$ cat src/rtl/alu_controlador.sv
// Sequencer between the board inputs and the lab ALU: registers operands and opcode,
// waits a settle time, then captures result and flags with a one-cycle valid pulse.
module alu_controlador #(
  parameter int n      = 4,
  parameter int ESPERA = 1
) (
  input  logic         clk,
  input  logic         rst,
  input  logic         inicio,
  input  logic         barrido,
  input  logic         cancelar,
  input  logic [n-1:0] op_a,
  input  logic [n-1:0] op_b,
  input  logic [3:0]   op_sel,
  output logic         listo,
  output logic [n-1:0] alu_a,
  output logic [n-1:0] alu_b,
  output logic [3:0]   alu_sel,
  input  logic [3:0]   alu_resultado,
  input  logic         alu_carry,
  input  logic         alu_cero,
  output logic [3:0]   resultado,
  output logic         carry,
  output logic         cero,
  output logic [3:0]   op_actual,
  output logic         valido,
  output logic         error
);

  localparam int            CW          = $clog2(ESPERA) + 1;
  localparam logic [CW-1:0] CNT_INI     = CW'(ESPERA - 1);
  localparam logic          S_REPOSO    = 1'b0;
  localparam logic          S_ESPERA    = 1'b1;
  localparam logic [3:0]    SEL_PRIMERO = 4'b0001;
  localparam logic [3:0]    SEL_ULTIMO  = 4'b1010;

  logic          estado_q, estado_d;
  logic [CW-1:0] cnt_q, cnt_d;
  logic          barrido_q, barrido_d;
  logic [n-1:0]  alu_a_q, alu_a_d, alu_b_q, alu_b_d;
  logic [3:0]    alu_sel_q, alu_sel_d;
  logic [3:0]    resultado_q, resultado_d;
  logic          carry_q, carry_d, cero_q, cero_d;
  logic [3:0]    op_actual_q, op_actual_d;
  logic          valido_q, valido_d, error_q, error_d;
  logic          op_indefinido;

  assign op_indefinido = (op_sel == 4'b0000) || (op_sel > SEL_ULTIMO);

  always_comb begin
    estado_d    = estado_q;
    cnt_d       = cnt_q;
    barrido_d   = barrido_q;
    alu_a_d     = alu_a_q;
    alu_b_d     = alu_b_q;
    alu_sel_d   = alu_sel_q;
    resultado_d = resultado_q;
    carry_d     = carry_q;
    cero_d      = cero_q;
    op_actual_d = op_actual_q;
    valido_d    = 1'b0;
    error_d     = 1'b0;
    if (estado_q == S_REPOSO) begin
      if (inicio) begin
        alu_a_d   = op_a;
        alu_b_d   = op_b;
        barrido_d = barrido;
        if (barrido) begin
          alu_sel_d = SEL_PRIMERO;
          cnt_d     = CNT_INI;
          estado_d  = S_ESPERA;
        end else begin
          alu_sel_d = op_sel;
          if (op_indefinido) begin
            // Undefined opcode: report immediately without involving the ALU.
            resultado_d = 4'b0000;
            carry_d     = 1'b0;
            cero_d      = 1'b0;
            op_actual_d = op_sel;
            valido_d    = 1'b1;
            error_d     = 1'b1;
          end else begin
            cnt_d    = CNT_INI;
            estado_d = S_ESPERA;
          end
        end
      end
    end else begin
      if (cancelar) begin
        estado_d = S_REPOSO;
      end else if (cnt_q != '0) begin
        cnt_d = cnt_q - 1'b1;
      end else begin
        resultado_d = alu_resultado;
        carry_d     = alu_carry;
        cero_d      = alu_cero;
        op_actual_d = alu_sel_q;
        valido_d    = 1'b1;
        if (!barrido_q || alu_sel_q == SEL_ULTIMO) begin
          estado_d = S_REPOSO;
        end else begin
          alu_sel_d = alu_sel_q + 4'b0001;
          cnt_d     = CNT_INI;
        end
      end
    end
  end

  always_ff @(posedge clk) begin
    if (rst) begin
      estado_q    <= S_REPOSO;
      cnt_q       <= '0;
      barrido_q   <= 1'b0;
      alu_a_q     <= '0;
      alu_b_q     <= '0;
      alu_sel_q   <= 4'b0000;
      resultado_q <= 4'b0000;
      carry_q     <= 1'b0;
      cero_q      <= 1'b0;
      op_actual_q <= 4'b0000;
      valido_q    <= 1'b0;
      error_q     <= 1'b0;
    end else begin
      estado_q    <= estado_d;
      cnt_q       <= cnt_d;
      barrido_q   <= barrido_d;
      alu_a_q     <= alu_a_d;
      alu_b_q     <= alu_b_d;
      alu_sel_q   <= alu_sel_d;
      resultado_q <= resultado_d;
      carry_q     <= carry_d;
      cero_q      <= cero_d;
      op_actual_q <= op_actual_d;
      valido_q    <= valido_d;
      error_q     <= error_d;
    end
  end

  assign listo     = (estado_q == S_REPOSO);
  assign alu_a     = alu_a_q;
  assign alu_b     = alu_b_q;
  assign alu_sel   = alu_sel_q;
  assign resultado = resultado_q;
  assign carry     = carry_q;
  assign cero      = cero_q;
  assign op_actual = op_actual_q;
  assign valido    = valido_q;
  assign error     = error_q;

endmodule

$ cat config.mk
export PLATFORM = ihp-sg13g2
export DESIGN_NAME = alu_controlador
export DESIGN_NICKNAME = d
export VERILOG_FILES = /design/src/rtl/alu_controlador.sv
export SDC_FILE = /design/constraint.sdc
export NUM_CORES = 1
export LEC_CHECK = 0
export BUFFER_PORTS_ARGS = -buffer_cell sg13g2_buf_2
export CORE_MARGIN = 22
export CORE_UTILIZATION = 51
export CTS_CLUSTER_DIAMETER = 80
export DETAILED_ROUTE_END_ITERATION = 7
export PLACE_DENSITY = 0.81
export SETUP_SLACK_MARGIN = 0.5
export SLEW_MARGIN = 20
export SYNTH_ARGS = -nofsm -noshare
export SYNTH_HDL_FRONTEND = slang
export SYNTH_SLANG_ARGS = --single-unit
$ cat constraint.sdc
create_clock -name clk -period 1 [get_ports clk]
set_clock_uncertainty 0.05 [all_clocks]
set_input_delay 0.2 -clock clk [delete_from_list [all_inputs] [get_ports clk]]
set_output_delay 0.2 -clock clk [all_outputs]
set_load 0.03 [all_outputs]
$ cat ihp-sg13g2_excerpts/config.mk
# From ihp-sg13g2/config.mk (excerpt)
# A value set with ?= is a default, which the design's own settings replace.
export DONT_USE_CELLS += \
sg13g2_lgcp_1 \
sg13g2_sighold \
sg13g2_slgcp_1 \
sg13g2_dfrbp_2
export IO_PLACER_V ?= Metal2
export IO_PLACER_H ?= Metal3
export MIN_ROUTING_LAYER    ?= Metal2
export MAX_ROUTING_LAYER    ?= Metal5
$ cat ihp-sg13g2_excerpts/tech.lef
# From ihp-sg13g2/lef/sg13g2_tech.lef (excerpt)
LAYER Metal1
  TYPE ROUTING ;
  DIRECTION HORIZONTAL ;
  PITCH 0.42 ;
  WIDTH 0.16 ;
END Metal1
LAYER Metal2
  TYPE ROUTING ;
  DIRECTION VERTICAL ;
  PITCH 0.48 ;
  WIDTH 0.20 ;
END Metal2
LAYER Metal3
  TYPE ROUTING ;
  DIRECTION HORIZONTAL ;
  PITCH 0.42 ;
  WIDTH 0.20 ;
END Metal3
LAYER Metal4
  TYPE ROUTING ;
  DIRECTION VERTICAL ;
  PITCH 0.48 ;
  WIDTH 0.20 ;
END Metal4
LAYER Metal5
  TYPE ROUTING ;
  DIRECTION HORIZONTAL ;
  PITCH 0.42 ;
  WIDTH 0.20 ;
END Metal5
# From ihp-sg13g2/lef/sg13g2_stdcell.lef (excerpt)
SITE CoreSite
  CLASS CORE ;
  SIZE 0.48 BY 3.78 ;
END CoreSite
$ cat ihp-sg13g2_excerpts/setRC.tcl
# From ihp-sg13g2/setRC.tcl (excerpt)
# Resistance in kohm and capacitance in pF, per um of wire. Final timing uses extracted values instead.
set_layer_rc -layer Metal2 -resistance 2.53519E-03 -capacitance 1.69121E-04
set_layer_rc -layer Metal3 -resistance 1.54329E-03 -capacitance 1.82832E-04
set_layer_rc -layer Metal4 -resistance 6.31424E-04 -capacitance 1.66454E-04
set_layer_rc -layer Metal5 -resistance 6.84051E-04 -capacitance 8.57431E-05
set_wire_rc -signal -resistance 2.07259E-03 -capacitance 1.73072E-04
set_wire_rc -clock -resistance 2.48603E-03 -capacitance 1.44812E-04
$ cat ihp-sg13g2_excerpts/cells.lib
/* Parts of the Liberty data used for synthesis and timing (excerpt, values as in the source).
   Cells: for some kinds of gate, the type with the most total area after synthesis (run 1). It also
   covers part of the worst setup path after layout (run 1). Some of that path's arcs have their
   delay table, with only the index points near the path's slews and loads. Everything else is left
   out. */
/* ihp-sg13g2/lib/sg13g2_stdcell_typ_1p20V_25C.lib */
library (sg13g2_stdcell_typ_1p20V_25C) {
  delay_model : table_lookup;
  capacitive_load_unit (1,pf);
  leakage_power_unit : "1pW";
  time_unit : "1ns";
  voltage_unit : "1V";
  nom_temperature : 25;
  nom_voltage : 1.2;
  operating_conditions (sg13g2_stdcell_typ_1p20V_25C) {
    process : 1;
    temperature : 25;
    voltage : 1.2;
  }
  lu_table_template (TIMING_DELAY_7x7ds1) {
    variable_1 : input_net_transition;
    variable_2 : total_output_net_capacitance;
  }
  cell (sg13g2_a221oi_1) {
    area : 14.5152;
    cell_leakage_power : 157.856;
    pin (Y) {
      direction : "output";
      function : "!((A1*A2)+(B1*B2)+C1)";
      max_capacitance : 0.3;
    }
    pin (A1) {
      direction : "input";
      capacitance : 0.00296655;
    }
    pin (A2) {
      direction : "input";
      capacitance : 0.00300247;
    }
    pin (B1) {
      direction : "input";
      capacitance : 0.00292453;
    }
    pin (B2) {
      direction : "input";
      capacitance : 0.00302059;
    }
    pin (C1) {
      direction : "input";
      capacitance : 0.0028559;
    }
  }
  cell (sg13g2_buf_8) {
    area : 23.5872;
    pin (X) {
      direction : "output";
      function : "A";
      max_capacitance : 2.4;
      timing () {
        related_pin : "A";
        timing_sense : positive_unate;
        timing_type : combinational;
        cell_fall (TIMING_DELAY_7x7ds1) {
          index_1 ("0.0186, 0.0966");
          index_2 ("0.001, 0.1872");
          values ( \
            "0.0630408, 0.128584", \
            "0.100198, 0.166951" \
          );
        }
      }
    }
    pin (A) {
      direction : "input";
      capacitance : 0.00856578;
    }
  }
  cell (sg13g2_dfrbpq_1) {
    area : 48.9888;
    cell_leakage_power : 510.516;
    pin (Q) {
      direction : "output";
      function : "IQ";
      max_capacitance : 0.3;
    }
    pin (CLK) {
      direction : "input";
      capacitance : 0.00276968;
    }
    pin (D) {
      direction : "input";
      capacitance : 0.00141962;
    }
    pin (RESET_B) {
      direction : "input";
      capacitance : 0.00508666;
    }
    ff (IQ,IQN) {
      clear : "RESET_B'";
      clocked_on : "CLK";
      next_state : "D";
    }
  }
  cell (sg13g2_dfrbpq_2) {
    area : 50.8032;
    pin (Q) {
      direction : "output";
      function : "IQ";
      max_capacitance : 0.6;
      timing () {
        related_pin : "CLK";
        timing_sense : non_unate;
        timing_type : rising_edge;
        cell_fall (TIMING_DELAY_7x7ds1) {
          index_1 ("0.0186, 0.0966, 0.174");
          index_2 ("0.001, 0.0468, 0.078");
          values ( \
            "0.166796, 0.229169, 0.264228", \
            "0.204373, 0.266674, 0.301771", \
            "0.229688, 0.291984, 0.327085" \
          );
        }
      }
    }
    pin (CLK) {
      direction : "input";
      capacitance : 0.00277906;
    }
    pin (D) {
      direction : "input";
      capacitance : 0.00142328;
    }
    pin (RESET_B) {
      direction : "input";
      capacitance : 0.00513072;
    }
    ff (IQ,IQN) {
      clear : "RESET_B'";
      clocked_on : "CLK";
      next_state : "D";
    }
  }
  cell (sg13g2_nand2_1) {
    area : 7.2576;
    cell_leakage_power : 81.2456;
    pin (Y) {
      direction : "output";
      function : "!(A*B)";
      max_capacitance : 0.3;
    }
    pin (A) {
      direction : "input";
      capacitance : 0.00288593;
    }
    pin (B) {
      direction : "input";
      capacitance : 0.00297812;
    }
  }
  cell (sg13g2_nand2_2) {
    area : 10.8864;
    pin (Y) {
      direction : "output";
      function : "!(A*B)";
      max_capacitance : 0.6;
      timing () {
        related_pin : "A";
        timing_sense : negative_unate;
        timing_type : combinational;
        cell_fall (TIMING_DELAY_7x7ds1) {
          index_1 ("0.0186, 0.0966, 0.174");
          index_2 ("0.001, 0.0468, 0.078");
          values ( \
            "0.027759, 0.128487, 0.194985", \
            "0.0486642, 0.169885, 0.237191", \
            "0.0604594, 0.205843, 0.277278" \
          );
        }
      }
    }
    pin (A) {
      direction : "input";
      capacitance : 0.00559162;
    }
    pin (B) {
      direction : "input";
      capacitance : 0.00571313;
    }
  }
  cell (sg13g2_nor2_1) {
    area : 7.2576;
    cell_leakage_power : 82.9235;
    pin (Y) {
      direction : "output";
      function : "!(A+B)";
      max_capacitance : 0.3;
    }
    pin (A) {
      direction : "input";
      capacitance : 0.00304068;
    }
    pin (B) {
      direction : "input";
      capacitance : 0.00291906;
    }
  }
  cell (sg13g2_o21ai_1) {
    area : 9.072;
    cell_leakage_power : 126.64;
    pin (Y) {
      direction : "output";
      function : "!((A1+A2)*B1)";
      max_capacitance : 0.3;
      timing () {
        related_pin : "A1";
        timing_sense : negative_unate;
        timing_type : combinational;
        cell_rise (TIMING_DELAY_7x7ds1) {
          index_1 ("0.0186, 0.0966");
          index_2 ("0.001, 0.0234, 0.039");
          values ( \
            "0.0668415, 0.223627, 0.330984", \
            "0.0953483, 0.256032, 0.363672" \
          );
        }
      }
    }
    pin (A1) {
      direction : "input";
      capacitance : 0.00337155;
    }
    pin (A2) {
      direction : "input";
      capacitance : 0.0033406;
    }
    pin (B1) {
      direction : "input";
      capacitance : 0.00320963;
    }
  }
}
== Yosys cells after proc, flatten, opt, wreduce, memory -nomap -nowiden ==
Cells that the tools add are included.
Storage, ports and cells
  register bits after elaboration: 27
  input bits: 23
  output and inout port bits: 25
  logic and storage cells: 79
Operators by class
  $add $sub $neg: 2
  $lt $le $gt $ge: 1
  equality and inequality tests: 6
  mux-type cells: 46
  bitwise gates (word level): 1
  reductions and logical operators: 11
Operator list (number)
  $mux 4: 18
  $mux 1: 28
  $ne 2x2->1 const B: 3
  $reduce_and 5->1: 1
  $add 4x1->4 const B: 1
  $eq 4x4->1 const B: 1
  $gt 4x4->1 const B: 1
  $logic_not 4->1: 1
  $reduce_and 4->1: 1
  $reduce_bool 2->1: 2
  $ne 3x3->1 const B: 1
  $reduce_and 3->1: 1
  $logic_or 1x1->1: 2
  $ne 2x1->1 const B: 1
  $reduce_and 2->1: 1
  $reduce_or 2->1: 1
  $logic_not 1->1: 1
  $not 1->1: 1
  $sub 1x1->1 const B: 1

== Depth between registers and ports, before layout ==
Gate-level depths: netlist (run 1).
  word-level depth: 6
  gate-level depth with buffers: 5
  depth with buffers taken out: 4

== Least setup slack after synthesis (run 1) ==
Ideal clock, no wire load.
  path type: register to register
  start point: register estado_q
  end point: register alu_sel_q[0], in the netlist alu_sel[0]
  library setup time: 0.138 ns
  arrival time: 0.776 ns
  required time: 0.812 ns
  slack: 0.036 ns
  cell stages (with the launch flop): 6
  buffers on the path: 1
  period minus slack after synthesis: 0.964 ns
  path through: dfrbpq_1 > inv_1 > nand2_1 > buf_2 > nand2_1 > a221oi_1
Between the ends
  cells in the longest elaborated chain, start to end: 2
  elaborated cells between the ends (all ways): 6
  those cells by class: 3 x eq/ne; 1 x mux; 2 x reduce/logical
Ends and longest elaborated chain
  start, declared: line 37  | logic estado_q, estado_d;
  start signal, assigned: line 124  | estado_q <= estado_d;
  $ne 2x2->1 (no source line) or $reduce_bool 2->1 (tied branches)
  $reduce_and 4->1 (no source line)
  end signal, assigned: line 129  | alu_sel_q <= alu_sel_d;
  end, declared: line 41  | logic [3:0] alu_sel_q, alu_sel_d;
Parallel ways exist; a longest one is shown, timed or not.
A chain may end at the register's enable or synchronous reset.

== Worst setup path after layout (run 1) ==
  start point: register estado_q
  end point: register op_actual_q[3], in the netlist op_actual[3]
Between the ends
  cells in the longest elaborated chain, start to end: 2
  elaborated cells between the ends (all ways): 7
  those cells by class: 3 x eq/ne; 1 x mux; 3 x reduce/logical
Ends and longest elaborated chain
  $ne 2x1->1 (no source line), or another cell as far along
  $reduce_and 5->1 (no source line)
  end signal, assigned: line 133  | op_actual_q <= op_actual_d;
  end, declared: line 44  | logic [3:0] op_actual_q, op_actual_d;
Parallel ways exist; a longest one is shown, timed or not.

== Use of the excerpt's cells after synthesis (run 1) ==
Instances and area
  dfrbpq_1: number 26, total area 1273.7 um^2
  nand2_1: number 27, total area 196.0 um^2
  o21ai_1: number 17, total area 154.2 um^2
  a221oi_1: number 8, total area 116.1 um^2
  nor2_1: number 9, total area 65.3 um^2
  nand2_2: number 1, total area 10.9 um^2
  other types (18): number 61, total area 611.5 um^2
  all cells: number 149, total area 2427.7 um^2

== Worst setup path after layout (run 1), arc by arc ==
With extracted wires. A load is pins plus wire; the timer also models wire resistance, so a delay can differ from the table's value at that load.
Start of the path
  path type: register to register
  launch clock arrival: 0.2148 ns
Arcs
  dfrbpq_2: arc CLK->Q, edge in and out rise->fall, input wire delay 0.0000 ns, input transition 0.0877 ns, output load 0.0287 pF, cell delay 0.2376 ns
  buf_8: arc A->X, edge in and out fall->fall, input wire delay 0.0004 ns, input transition 0.0565 ns, output load 0.0116 pF, cell delay 0.0848 ns
  nor2_2: arc B->Y, edge in and out fall->rise, input wire delay 0.0001 ns, input transition 0.0212 ns, output load 0.0106 pF, cell delay 0.0612 ns
  nand2_2: arc A->Y, edge in and out rise->fall, input wire delay 0.0001 ns, input transition 0.0600 ns, output load 0.0132 pF, cell delay 0.0686 ns
  o21ai_1: arc A1->Y, edge in and out fall->rise, input wire delay 0.0001 ns, input transition 0.0558 ns, output load 0.0140 pF, cell delay 0.1725 ns
  buf_1: arc A->X, edge in and out rise->rise, input wire delay 0.0002 ns, input transition 0.1694 ns, output load 0.0107 pF, cell delay 0.1315 ns
  buf_2: arc A->X, edge in and out rise->rise, input wire delay 0.0000 ns, input transition 0.0556 ns, output load 0.0075 pF, cell delay 0.0838 ns
  a221oi_1: arc A2->Y, edge in and out rise->fall, input wire delay 0.0000 ns, input transition 0.0283 ns, output load 0.0024 pF, cell delay 0.0654 ns
End of the path
  arrival time: 1.1214 ns
  required time: 1.0354 ns
  slack: -0.0860 ns

==> impl_metrics.py, run 1 <==
metrics = {
    "final_layout": {
        "mostFrequentLayoutCells": "42 x buf_1, 37 x buf_2, 30 x buf_8",
        "diodes": 0,
        "drive_gt1_share_pct": 41.5,
        "layout.nets": 304,
        "register_area_um2": 1310,
        "final_common_cell": "buf_1",
        "syn_to_final_growth_pct": 74.5,
        "fillers": 119,
        "final_cell_area_um2": 4240,
        "multi_input_area_um2": 1090,
    },
    "critical_path": {
        "crit_chain": "buf_8 > nor2_2 > nand2_2 > o21ai_1 > buf_1 > buf_2 > a221oi_1",
        "slowest_stage": "dfrbpq_2",
        "critPathLaunchType": "flop",
        "crit_path_max_incr_delay_ps": 240,
        "crit_path_end_kind": "flop",
        "crit_fanout": 5,
        "worstPathRequired_ps": 1040,
        "crit_type": "reg2reg",
        "crit_arrival_ps": 1120,
    },
    "clock_network": {
        "cts_tree": "built",
        "htree_levels": 2,
        "cts_hold_buf": 0,
        "clockBufferDepth": 2,
        "clk_pin_slew_worst_paths_ps": 90,
        "cts-root-buf": "buf_2",
        "clkSinkCount": 26,
        "cts_buffers": 5,
        "clkLatencyLatePin_ps": 210,
    },
    "drt": {
        "drc": 0,
        "ant_nets": 0,
        "wl_per_cell_um": 27.5,
        "wl_um": 7750,
        "drtIter0Drc": 232,
        "drt_pass1_iterations": 5,
        "vias": 1692,
        "vias_per_cell": 6.00,
    },
    "synth": {
        "synth.largest_area_cell": "dfrbpq_1",
        "yosys-top-cells-area": "dfrbpq_1 52%, nand2_1 8.1%, o21ai_1 6.4%",
        "synth_top_area_share_pct": 52.5,
        "synthCells": 149,
        "ys_seq_area_share_pct": 52.5,
        "syn_area_um2": 2430,
        "syn_area_per_cell_um2": 16.3,
        "synth_cell_type_count": 24,
        "synth_seq_cells": 26,
        "yosys_warnings": 1,
    },
    "power_and_ir_drop": {
        "p_total_mw": 2.36,
        "p_per_area_nw_per_um2": 556,
        "internal_power_mw": 1.86,
        "p_leak_nw": 80.5,
        "p_comb_share_pct": 21.6,
        "ir_drop_v": 0.00428,
        "switchingPower_uw": 492,
        "sw_frac_of_total_pct": 20.9,
        "pwr-share-seq_pct": 63.8,
        "p_clk_share_pct": 14.6,
    },
    "run_status": {
        "failed_checks": "negative setup slack",
        "status": "finished, violations left",
    },
    "floorplan": {
        "io_pins": 48,
        "die_w_um": 113,
        "num_rows": 18,
        "die_h_um": 113,
        "initial_utilization_pct": 52.0,
        "tap_cells": 0,
        "core-area_um2": 4670,
        "dieArea_um2": 12800,
    },
    "global_route": {
        "grt_busiest_layer": "Metal2",
        "metal4_usage_pct": 0,
        "use_metal3_pct": 9.25,
        "antenna_found_initial": 0,
        "grt_pass1_wl_um": 9660,
        "grtUsagemetal2_pct": 20.2,
        "grt_usage_pct": 7.00,
        "grt-ovfl-total": 0,
        "grt_max_degree": 9,
        "grt_pass1_vias": 1522,
    },
    "placement": {
        "pre_cts_ws_ps": -60.0,
        "routabilityCongestion": 0.505,
        "io_buffers": 47,
        "placed_area_um2": 3270,
        "hpwl_um": 4350,
    },
    "timing": {
        "finalCritPeriodShare_pct": 109,
        "drv_fanout": 0,
        "tightestPinTransition_ps": 169,
        "min_period_ps": 1090,
        "rsz0062_at_grt": "yes",
        "tns_ps": -990,
        "maxSlewHeadroom_pct": 93.2,
        "setup_viol": 25,
        "fmax_mhz": 921,
        "layout_setup_ws_ps": -86.0,
        "finalHoldViolCount": 0,
        "drv_slew": 0,
    },
    "flow_run": {
        "maxCapViolCount": 0,
    },
    "hold_path": {
        "hold_class": "in2reg",
    },
}
-- cells by family after synthesis --
kind of cell / synth area share, %
AOI/OAI and AO/OA: 18.8
buffers and inverters: 4.41
DFF: 52.5
other: 0.299
and+or+nand+nor: 24.0
-- state kept, by name (all words and copies together), names as in the netlist --
signal	flops
resultado	4
valido	1
carry	1
alu_sel	4
estado_q	1
error	1
cero	1
alu_b	4
op_actual	4
barrido_q	1
alu_a	4
-- power groups by stage --
stage | sequential (mW) | combinational [mW] | clock (mW)
2_1_floorplan | 1.56 | 0.148 | 0
3_3_place_gp | 1.51 | 0.301 | 0
3_5_place_dp | 1.51 | 0.308 | 0
4_1_cts | 1.50 | 0.433 | 0.346
5_1_grt | 1.50 | 0.534 | 0.382
6_report | 1.50 | 0.509 | 0.344
-- worst max-delay path, delay by kind of cell (launching register included) --
kind	cells	cell delay, ps
and+or+nand+nor	2	130
AOI/OAI and AO/OA	2	240
buffers and inverters	3	290
DFF	1	240
-- layout make-up --
cell class / count / share of cell area (%)
Timing Repair Buffer: 109 / 36.3
Sequential cell: 26 / 31.0
Multi-Input combinational cell: 108 / 25.8
Tie cell: 26 / 4.45
Clock buffer: 6 / 1.24
Inverter: 5 / 0.942
Clock inverter: 2 / 0.257
-- final timing paths --
kind,startpoint,slack (ps),depth (start not counted),to
hold / removal,op_b[1],100,3,alu_b[1]
setup / recovery,estado_q,-90,7,op_actual[3]
setup reg to reg,estado_q,-90,7,op_actual[3]
hold reg to reg,barrido_q,270,2,barrido_q
-- per-stage QoR --
| step | hold WS [ps] | instances | utilization [%] |
|---|---|---|---|
| CTS | 94.5 | 276 | 85.6 |
| global placement | 235 | 242 | 69.9 |
| detailed placement | 241 | 242 | 69.9 |
| finish | 100 | 282 | 90.7 |
| global route | 78.9 | 282 | 90.7 |
| floorplan | 226 | 174 | - |
-- Yosys cell counts, drive strengths merged --
library cell / instances
o21ai: 17
buf: 9
dfrbpq: 26
or2: 2
and2: 1
nand2b: 9
nand2: 28
nand3b: 8
or3: 1
nor4: 1
a21o: 5
a21oi: 13
inv: 5
nor2: 10
nor2b: 5
tiehi: 1
a221oi: 8
-- per-layer routing --
metal / wire (um) / up-vias
Metal2: 3880 / 766
Metal4: 1060 / 8
Metal5: 15 / -
Metal1: - / 773
Metal3: 2810 / 145
-- repair_timing --
item,4_1_cts,5_1_grt
setup buffers,26,6
setup endpoints to repair,51,51
endpoints found under the hold margin,0,0
resized for setup,80,18
pin swaps,7,15
Note: power is estimated with default switching activity, not from simulation.
==> run 2: changes to the inputs <==
--- a/config.mk
+++ b/config.mk
@@ -8,7 +8,7 @@
 export BUFFER_PORTS_ARGS = -buffer_cell sg13g2_buf_2
 export CORE_MARGIN = 22
 export CORE_UTILIZATION = 51
-export CTS_CLUSTER_DIAMETER = 80
+export CTS_CLUSTER_DIAMETER = 120
 export DETAILED_ROUTE_END_ITERATION = 7
 export PLACE_DENSITY = 0.81
 export SETUP_SLACK_MARGIN = 0.5
==> constraint.sdc (replaced) <==
create_clock -name clk -period 1.24 [get_ports clk]
set_clock_uncertainty 0.05 [all_clocks]
set_input_delay 0.248 -clock clk [delete_from_list [all_inputs] [get_ports clk]]
set_output_delay 0.248 -clock clk [all_outputs]
set_load 0.03 [all_outputs]
==> run 2 against run 1 <==
The flow now finishes without violations. Final cell count decreased by 3.2%. Setup slack gained 290 ps. Clock power shrank 14%. Non-clock buffer count is 9 lower. Sequential power shrank 19%. Highest routed layer is now Metal4. Design area decreased by 4.9%. Critical endpoint is now valido. Clock-buffer cell count stayed put. Critical path depth down 1. Flip-flop and latch count is the same. Register-to-register slack improved by 290 ps.
==> impl_metrics.py, run 2 (same netlist as run 1, synthesis figures left out) <==
metrics = {
    "global_route": {
        "grtUsagemetal2_pct": 19.7,
        "use_metal3_pct": 8.82,
        "grt_max_degree": 9,
        "grt-ovfl-total": 0,
        "grt_pass1_wl_um": 9420,
        "grt_usage_pct": 6.76,
        "grt_busiest_layer": "Metal2",
        "grt_pass1_vias": 1383,
        "antenna_found_initial": 0,
        "metal4_usage_pct": 0,
    },
    "drt": {
        "vias": 1520,
        "wl_um": 6880,
        "ant_nets": 0,
        "drt_pass1_iterations": 4,
        "wl_per_cell_um": 25.2,
        "vias_per_cell": 5.57,
        "drtIter0Drc": 137,
        "drc": 0,
    },
    "final_layout": {
        "fillers": 154,
        "final_common_cell": "buf_1",
        "syn_to_final_growth_pct": 65.9,
        "diodes": 0,
        "layout.nets": 295,
        "postLayoutCoreUtil_pct": 86.2,
        "mostFrequentLayoutCells": "43 x buf_1, 34 x buf_2, 28 x buf_8",
        "drive_gt1_share_pct": 44.0,
    },
    "clock_network": {
        "htree_levels": 2,
        "cts-root-buf": "buf_2",
        "clockBufferDepth": 2,
        "cts_hold_buf": 0,
        "clk_pin_slew_worst_paths_ps": 100,
        "clkLatencyLatePin_ps": 230,
        "cts_buffers": 5,
        "clkSinkCount": 26,
        "cts_tree": "built",
    },
    "hold_path": {
        "holdCritStartpoint": "op_a[2]",
        "hold_class": "in2reg",
    },
    "critical_path": {
        "worst-r2r-setup-slack_ps": 210,
        "critPathLaunchType": "flop",
        "crit_type": "reg2reg",
        "crit_end": "valido",
        "rr_startpoint": "estado_q",
        "crit_path_end_kind": "flop",
        "crit_fanout": 7,
        "worstPathRequired_ps": 1280,
        "crit_start": "estado_q",
        "reg2reg_depth": 6,
        "r2r-end": "valido",
        "crit_arrival_ps": 1080,
    },
    "timing": {
        "setup_viol": 0,
        "drv_fanout": 0,
        "tns_ps": 0,
        "min_period_ps": 1030,
        "tightestPinTransition_ps": 254,
        "finalHoldViolCount": 0,
        "drv_slew": 0,
        "fmax_mhz": 969,
        "layout_setup_ws_ps": 208,
        "rsz0062_at_grt": "yes",
        "maxSlewHeadroom_pct": 89.9,
        "finalCritPeriodShare_pct": 83.3,
    },
    "floorplan": {
        "tap_cells": 0,
        "core-area_um2": 4670,
        "io_pins": 48,
        "num_rows": 18,
        "dieArea_um2": 12800,
        "die_w_um": 113,
        "die_h_um": 113,
        "initial_utilization_pct": 52.0,
    },
    "placement": {
        "pre_cts_ws_ps": 129,
        "io_buffers": 47,
        "hpwl_um": 4280,
        "routabilityCongestion": 0.519,
    },
    "power_and_ir_drop": {
        "p_leak_nw": 83.5,
        "p_per_area_nw_per_um2": 463,
        "ir_drop_v": 0.00388,
    },
    "flow_run": {
        "maxCapViolCount": 0,
    },
    "run_status": {
        "status": "completed",
    },
}
[run 2: area by class of cell]
cell class / count / area (um2) / share of cell area (%)
multi-input combinational: 108 / 1140 / 28.4
clock buffer: 6 / 52.6 / 1.31
sequential: 26 / 1320 / 32.7
tie: 26 / 189 / 4.68
timing repair buffer: 100 / 1270 / 31.6
inverter: 5 / 39.9 / 0.991
clock inverter: 2 / 10.9 / 0.270
[run 2: how the worst min path moves through the flow]
stage,to,cells after the start,slack (ps)
2_1_floorplan,barrido_q,2,230
3_3_place_gp,alu_b[3],2,240
3_5_place_dp,alu_a[0],2,240
4_1_cts,alu_a[2],3,140
5_1_grt,alu_a[2],3,110
6_report,alu_a[2],3,130
[run 2: worst max-delay path, stage by stage, from the launching register on]
cell,delay [ps]
dfrbpq_2,230
buf_8,100
nor2_2,80
nand2_2,70
o21ai_1,130
buf_2,140
nor2b_2,110
[run 2: through the flow]
stage                     cells  area (um2)  hold WS, ps  power, mW
after floorplan             174        2730          226       1.37
after global placement      225        3110          235       1.44
after detailed placement    225        3110          240       1.45
after CTS                   263        3830          139       1.81
after global routing        273        4030          110       1.92
final                       273        4030          128       1.87
[run 2: routing by layer]
metal	vias to the layer above	part of all wire [%]	wire (um)
Metal5	-	0	0
Metal4	0	5.2	359
Metal3	80	35	2410
Metal2	691	60	4100
Metal1	749	-	-
[run 2: report_power, final]
part | internal (mW) | switching (mW)
Sequential | 1.18 | 0.0262
Clock | 0.0956 | 0.201
Combinational | 0.186 | 0.174
[run 2: repair_timing]
item / in CTS / in global routing
setup buffers: 30 / 10
cloned: 0 / 0
pin swaps: 11 / 9
resized for setup: 77 / 21
setup endpoints to repair: 51 / 51
==> run 3: changes to the inputs <==
--- a/config.mk
+++ b/config.mk
@@ -5,12 +5,13 @@
 export SDC_FILE = /design/constraint.sdc
 export NUM_CORES = 1
 export LEC_CHECK = 0
+export ABC_AREA = 1
 export BUFFER_PORTS_ARGS = -buffer_cell sg13g2_buf_2
 export CORE_MARGIN = 22
-export CORE_UTILIZATION = 51
+export CORE_UTILIZATION = 47
 export CTS_CLUSTER_DIAMETER = 120
 export DETAILED_ROUTE_END_ITERATION = 7
-export PLACE_DENSITY = 0.81
+export PLACE_DENSITY = 0.78
 export SETUP_SLACK_MARGIN = 0.5
 export SLEW_MARGIN = 20
 export SYNTH_ARGS = -nofsm -noshare
==> constraint.sdc (replaced) <==
create_clock -name clk -period 0.9 [get_ports clk]
set_clock_uncertainty 0.05 [all_clocks]
set_input_delay 0.18 -clock clk [delete_from_list [all_inputs] [get_ports clk]]
set_output_delay 0.18 -clock clk [all_outputs]
set_load 0.03 [all_outputs]
==> run 3 against run 2 <==
Hold slack improved by 9.6 ps. Global-route usage is 0.64 points lower. Largest power group unchanged. Critical endpoint is now op_actual[2]. Area after synthesis rose by 4.0%. Clock power is 67% higher. The flow now finishes with violations (negative setup slack). Power up 59%. Design area increased by 12%. Via count increased by 11%. Maximum frequency decreased by 2.9%. Flip-flop and latch count unchanged. Critical path depth up 2. Final cell count rose by 16%.
==> impl_metrics.py, run 3 <==
metrics = {
    "drt": {
        "drtIter0Drc": 89,
        "vias": 1680,
        "wl_per_cell_um": 23.3,
        "wl_metal2_um": 4470,
        "drc": 0,
        "ant_nets": 0,
        "dr_wl_metal4_um": 428,
        "drt_pass1_iterations": 4,
        "wl_um": 7410,
        "wl_metal3_um": 2490,
        "vias_per_cell": 5.28,
    },
    "timing": {
        "drv_fanout": 0,
        "rsz0062_at_grt": "yes",
        "finalHoldViolCount": 0,
        "tightestPinTransition_ps": 191,
        "maxSlewHeadroom_pct": 92.4,
        "drv_slew": 0,
        "min_period_ps": 1060,
        "fmax_mhz": 940,
        "setup_viol": 22,
        "finalCritPeriodShare_pct": 118,
        "layout_setup_ws_ps": -163,
        "tns_ps": -2290,
    },
    "synth": {
        "syn_area_um2": 2520,
        "ys_seq_area_share_pct": 50.5,
        "yosys_warnings": 1,
        "synth-main-ff-cell": "dfrbpq_1",
        "synthCells": 183,
        "synth.largest_area_cell": "dfrbpq_1",
        "syn_area_per_cell_um2": 13.8,
        "yosys-top-cells-area": "dfrbpq_1 50%, nand2_1 13%, inv_1 6.3%",
        "ys_top_cells_by_count": "44 x nand2_1, 29 x inv_1, 26 x dfrbpq_1, 17 x a21oi_1",
        "synth_most_common_cell": "nand2_1",
        "synth_seq_cells": 26,
        "synth_cell_type_count": 17,
        "synth_top_area_share_pct": 50.5,
    },
    "placement": {
        "hpwl_um": 4360,
        "io_buffers": 47,
        "pre_cts_ws_ps": -106,
        "routabilityCongestion": 0.511,
    },
    "hold_path": {
        "hold_depth": 3,
        "hold_class": "in2reg",
    },
    "critical_path": {
        "crit_fanout": 4,
        "crit_chain": "inv_8 > nand2_2 > nor2_2 > nand2_2 > nand2_2 > buf_2 > nand2_2 > nor2b_1",
        "critPathLaunchType": "flop",
        "critPathBufInv": 2,
        "crit_arrival_ps": 1100,
        "path_delay_family": "simple AND/OR/NAND/NOR gates",
        "crit_type": "reg2reg",
        "cp.depth": 8,
        "crit_top_cell": "nand2_2",
        "reg2reg_depth": 8,
        "crit_path_max_incr_delay_ps": 240,
        "crit_path_end_kind": "flop",
        "worstPathRequired_ps": 940,
        "slowest_stage": "dfrbpq_2",
    },
    "floorplan": {
        "die_w_um": 117,
        "die_h_um": 117,
        "io_pins": 48,
        "num_rows": 19,
        "core-area_um2": 5240,
        "dieArea_um2": 13800,
        "initial_utilization_pct": 48.2,
        "tap_cells": 0,
    },
    "final_layout": {
        "drive_gt1_share_pct": 43.7,
        "syn_to_final_growth_pct": 78.1,
        "fillers": 175,
        "layout.nets": 340,
        "mostFrequentLayoutCells": "39 x buf_1, 33 x buf_2, 31 x buf_8",
        "diodes": 0,
        "final_common_cell": "buf_1",
        "postLayoutCoreUtil_pct": 85.8,
    },
    "global_route": {
        "antenna_found_initial": 0,
        "grt-ovfl-total": 0,
        "grt_pass1_vias": 1429,
        "grt_usage_pct": 6.12,
        "grt_max_degree": 9,
        "grt_pass1_wl_um": 9160,
    },
    "clock_network": {
        "cts_tree": "built",
        "clockBufferDepth": 2,
        "cts-root-buf": "buf_4",
        "clkLatencyLatePin_ps": 200,
        "cts_hold_buf": 0,
        "clk_pin_slew_worst_paths_ps": 60,
        "clkSinkCount": 26,
        "cts_buffers": 5,
        "htree_levels": 2,
    },
    "run_status": {
        "status": "finished, violations left",
        "failed_checks": "negative setup slack",
    },
    "power_and_ir_drop": {
        "p_per_area_nw_per_um2": 658,
        "ir_drop_v": 0.00759,
        "p_leak_nw": 102,
    },
    "flow_run": {
        "maxCapViolCount": 0,
    },
}
[run 3: cell count changes in the layout (fill, tap and decap cells not counted), moves of 8 or more]
cell,before,now
nand2_1,17,29
inv_1,6,28
a21oi_1,2,12
nand3b_1,8,0
nand2b_1,9,0
nor2b_1,2,12
nand3_1,0,13
nand2_2,11,19
a221oi_1,8,0
[run 3: report_power, final]
group / internal [mW] / switching [mW]
Combinational: 0.401 / 0.336
Sequential: 1.68 / 0.0455
Clock: 0.225 / 0.269
[run 3: stage by stage]
| stage | cells | instance area, um2 | total power [mW] | hold WS, ps |
|---|---|---|---|---|
| after floorplan | 208 | 2750 | 1.98 | 183 |
| after global placement | 282 | 3380 | 2.15 | 228 |
| after detailed placement | 282 | 3380 | 2.16 | 233 |
| after CTS | 307 | 4170 | 2.84 | 131 |
| after global routing | 318 | 4490 | 3.06 | 134 |
| final | 318 | 4490 | 2.96 | 138 |
[run 3: area by class of cell]
type / count / area (um2) / share of cell area, %
clock buffer: 6 / 79.8 / 1.78
clock inverter: 2 / 10.9 / 0.242
multi-input combinational: 119 / 1120 / 24.9
inverter: 30 / 185 / 4.12
timing repair buffer: 109 / 1590 / 35.4
sequential: 26 / 1320 / 29.4
tie: 26 / 189 / 4.20
[run 3: what timing repair did]
action                                  in CTS  in global routing
gates resized for setup                     86                 33
pin swaps                                    4                  6
endpoints found under the setup margin      51                 51
setup buffers                               17                 11
[run 3: cell families after synthesis]
logic type	Yosys count	share of synthesized area [%]
compound gates	31	11.2
buf+inv	37	9.92
flops	26	50.5
other cells	1	0.288
simple gates	88	28.1
[run 3: per-layer routing]
metal / up-vias / global-route usage, % / share of wire (%)
Metal4: 4 / 0 / 5.8
Metal3: 78 / 8.01 / 34
Metal5: - / 0 / 0.28
Metal2: 768 / 17.8 / 60
Metal1: 830 / - / -
[run 3: worst register-to-register path, stage delays in order (launching register included)]
cell and delay [ps]:
dfrbpq_2 240, inv_8 30, nand2_2 80, nor2_2 110
nand2_2 130, nand2_2 80, buf_2 110, nand2_2 50
nor2b_1 70
[run 3: worst paths after layout]
path                            startpoint            to  slack (ps)
worst max-delay path              estado_q  op_actual[2]        -160
worst min-delay path               op_a[1]      alu_a[1]         140
worst max register to register    estado_q  op_actual[2]        -160
worst min register to register    alu_a[3]      alu_a[3]         280
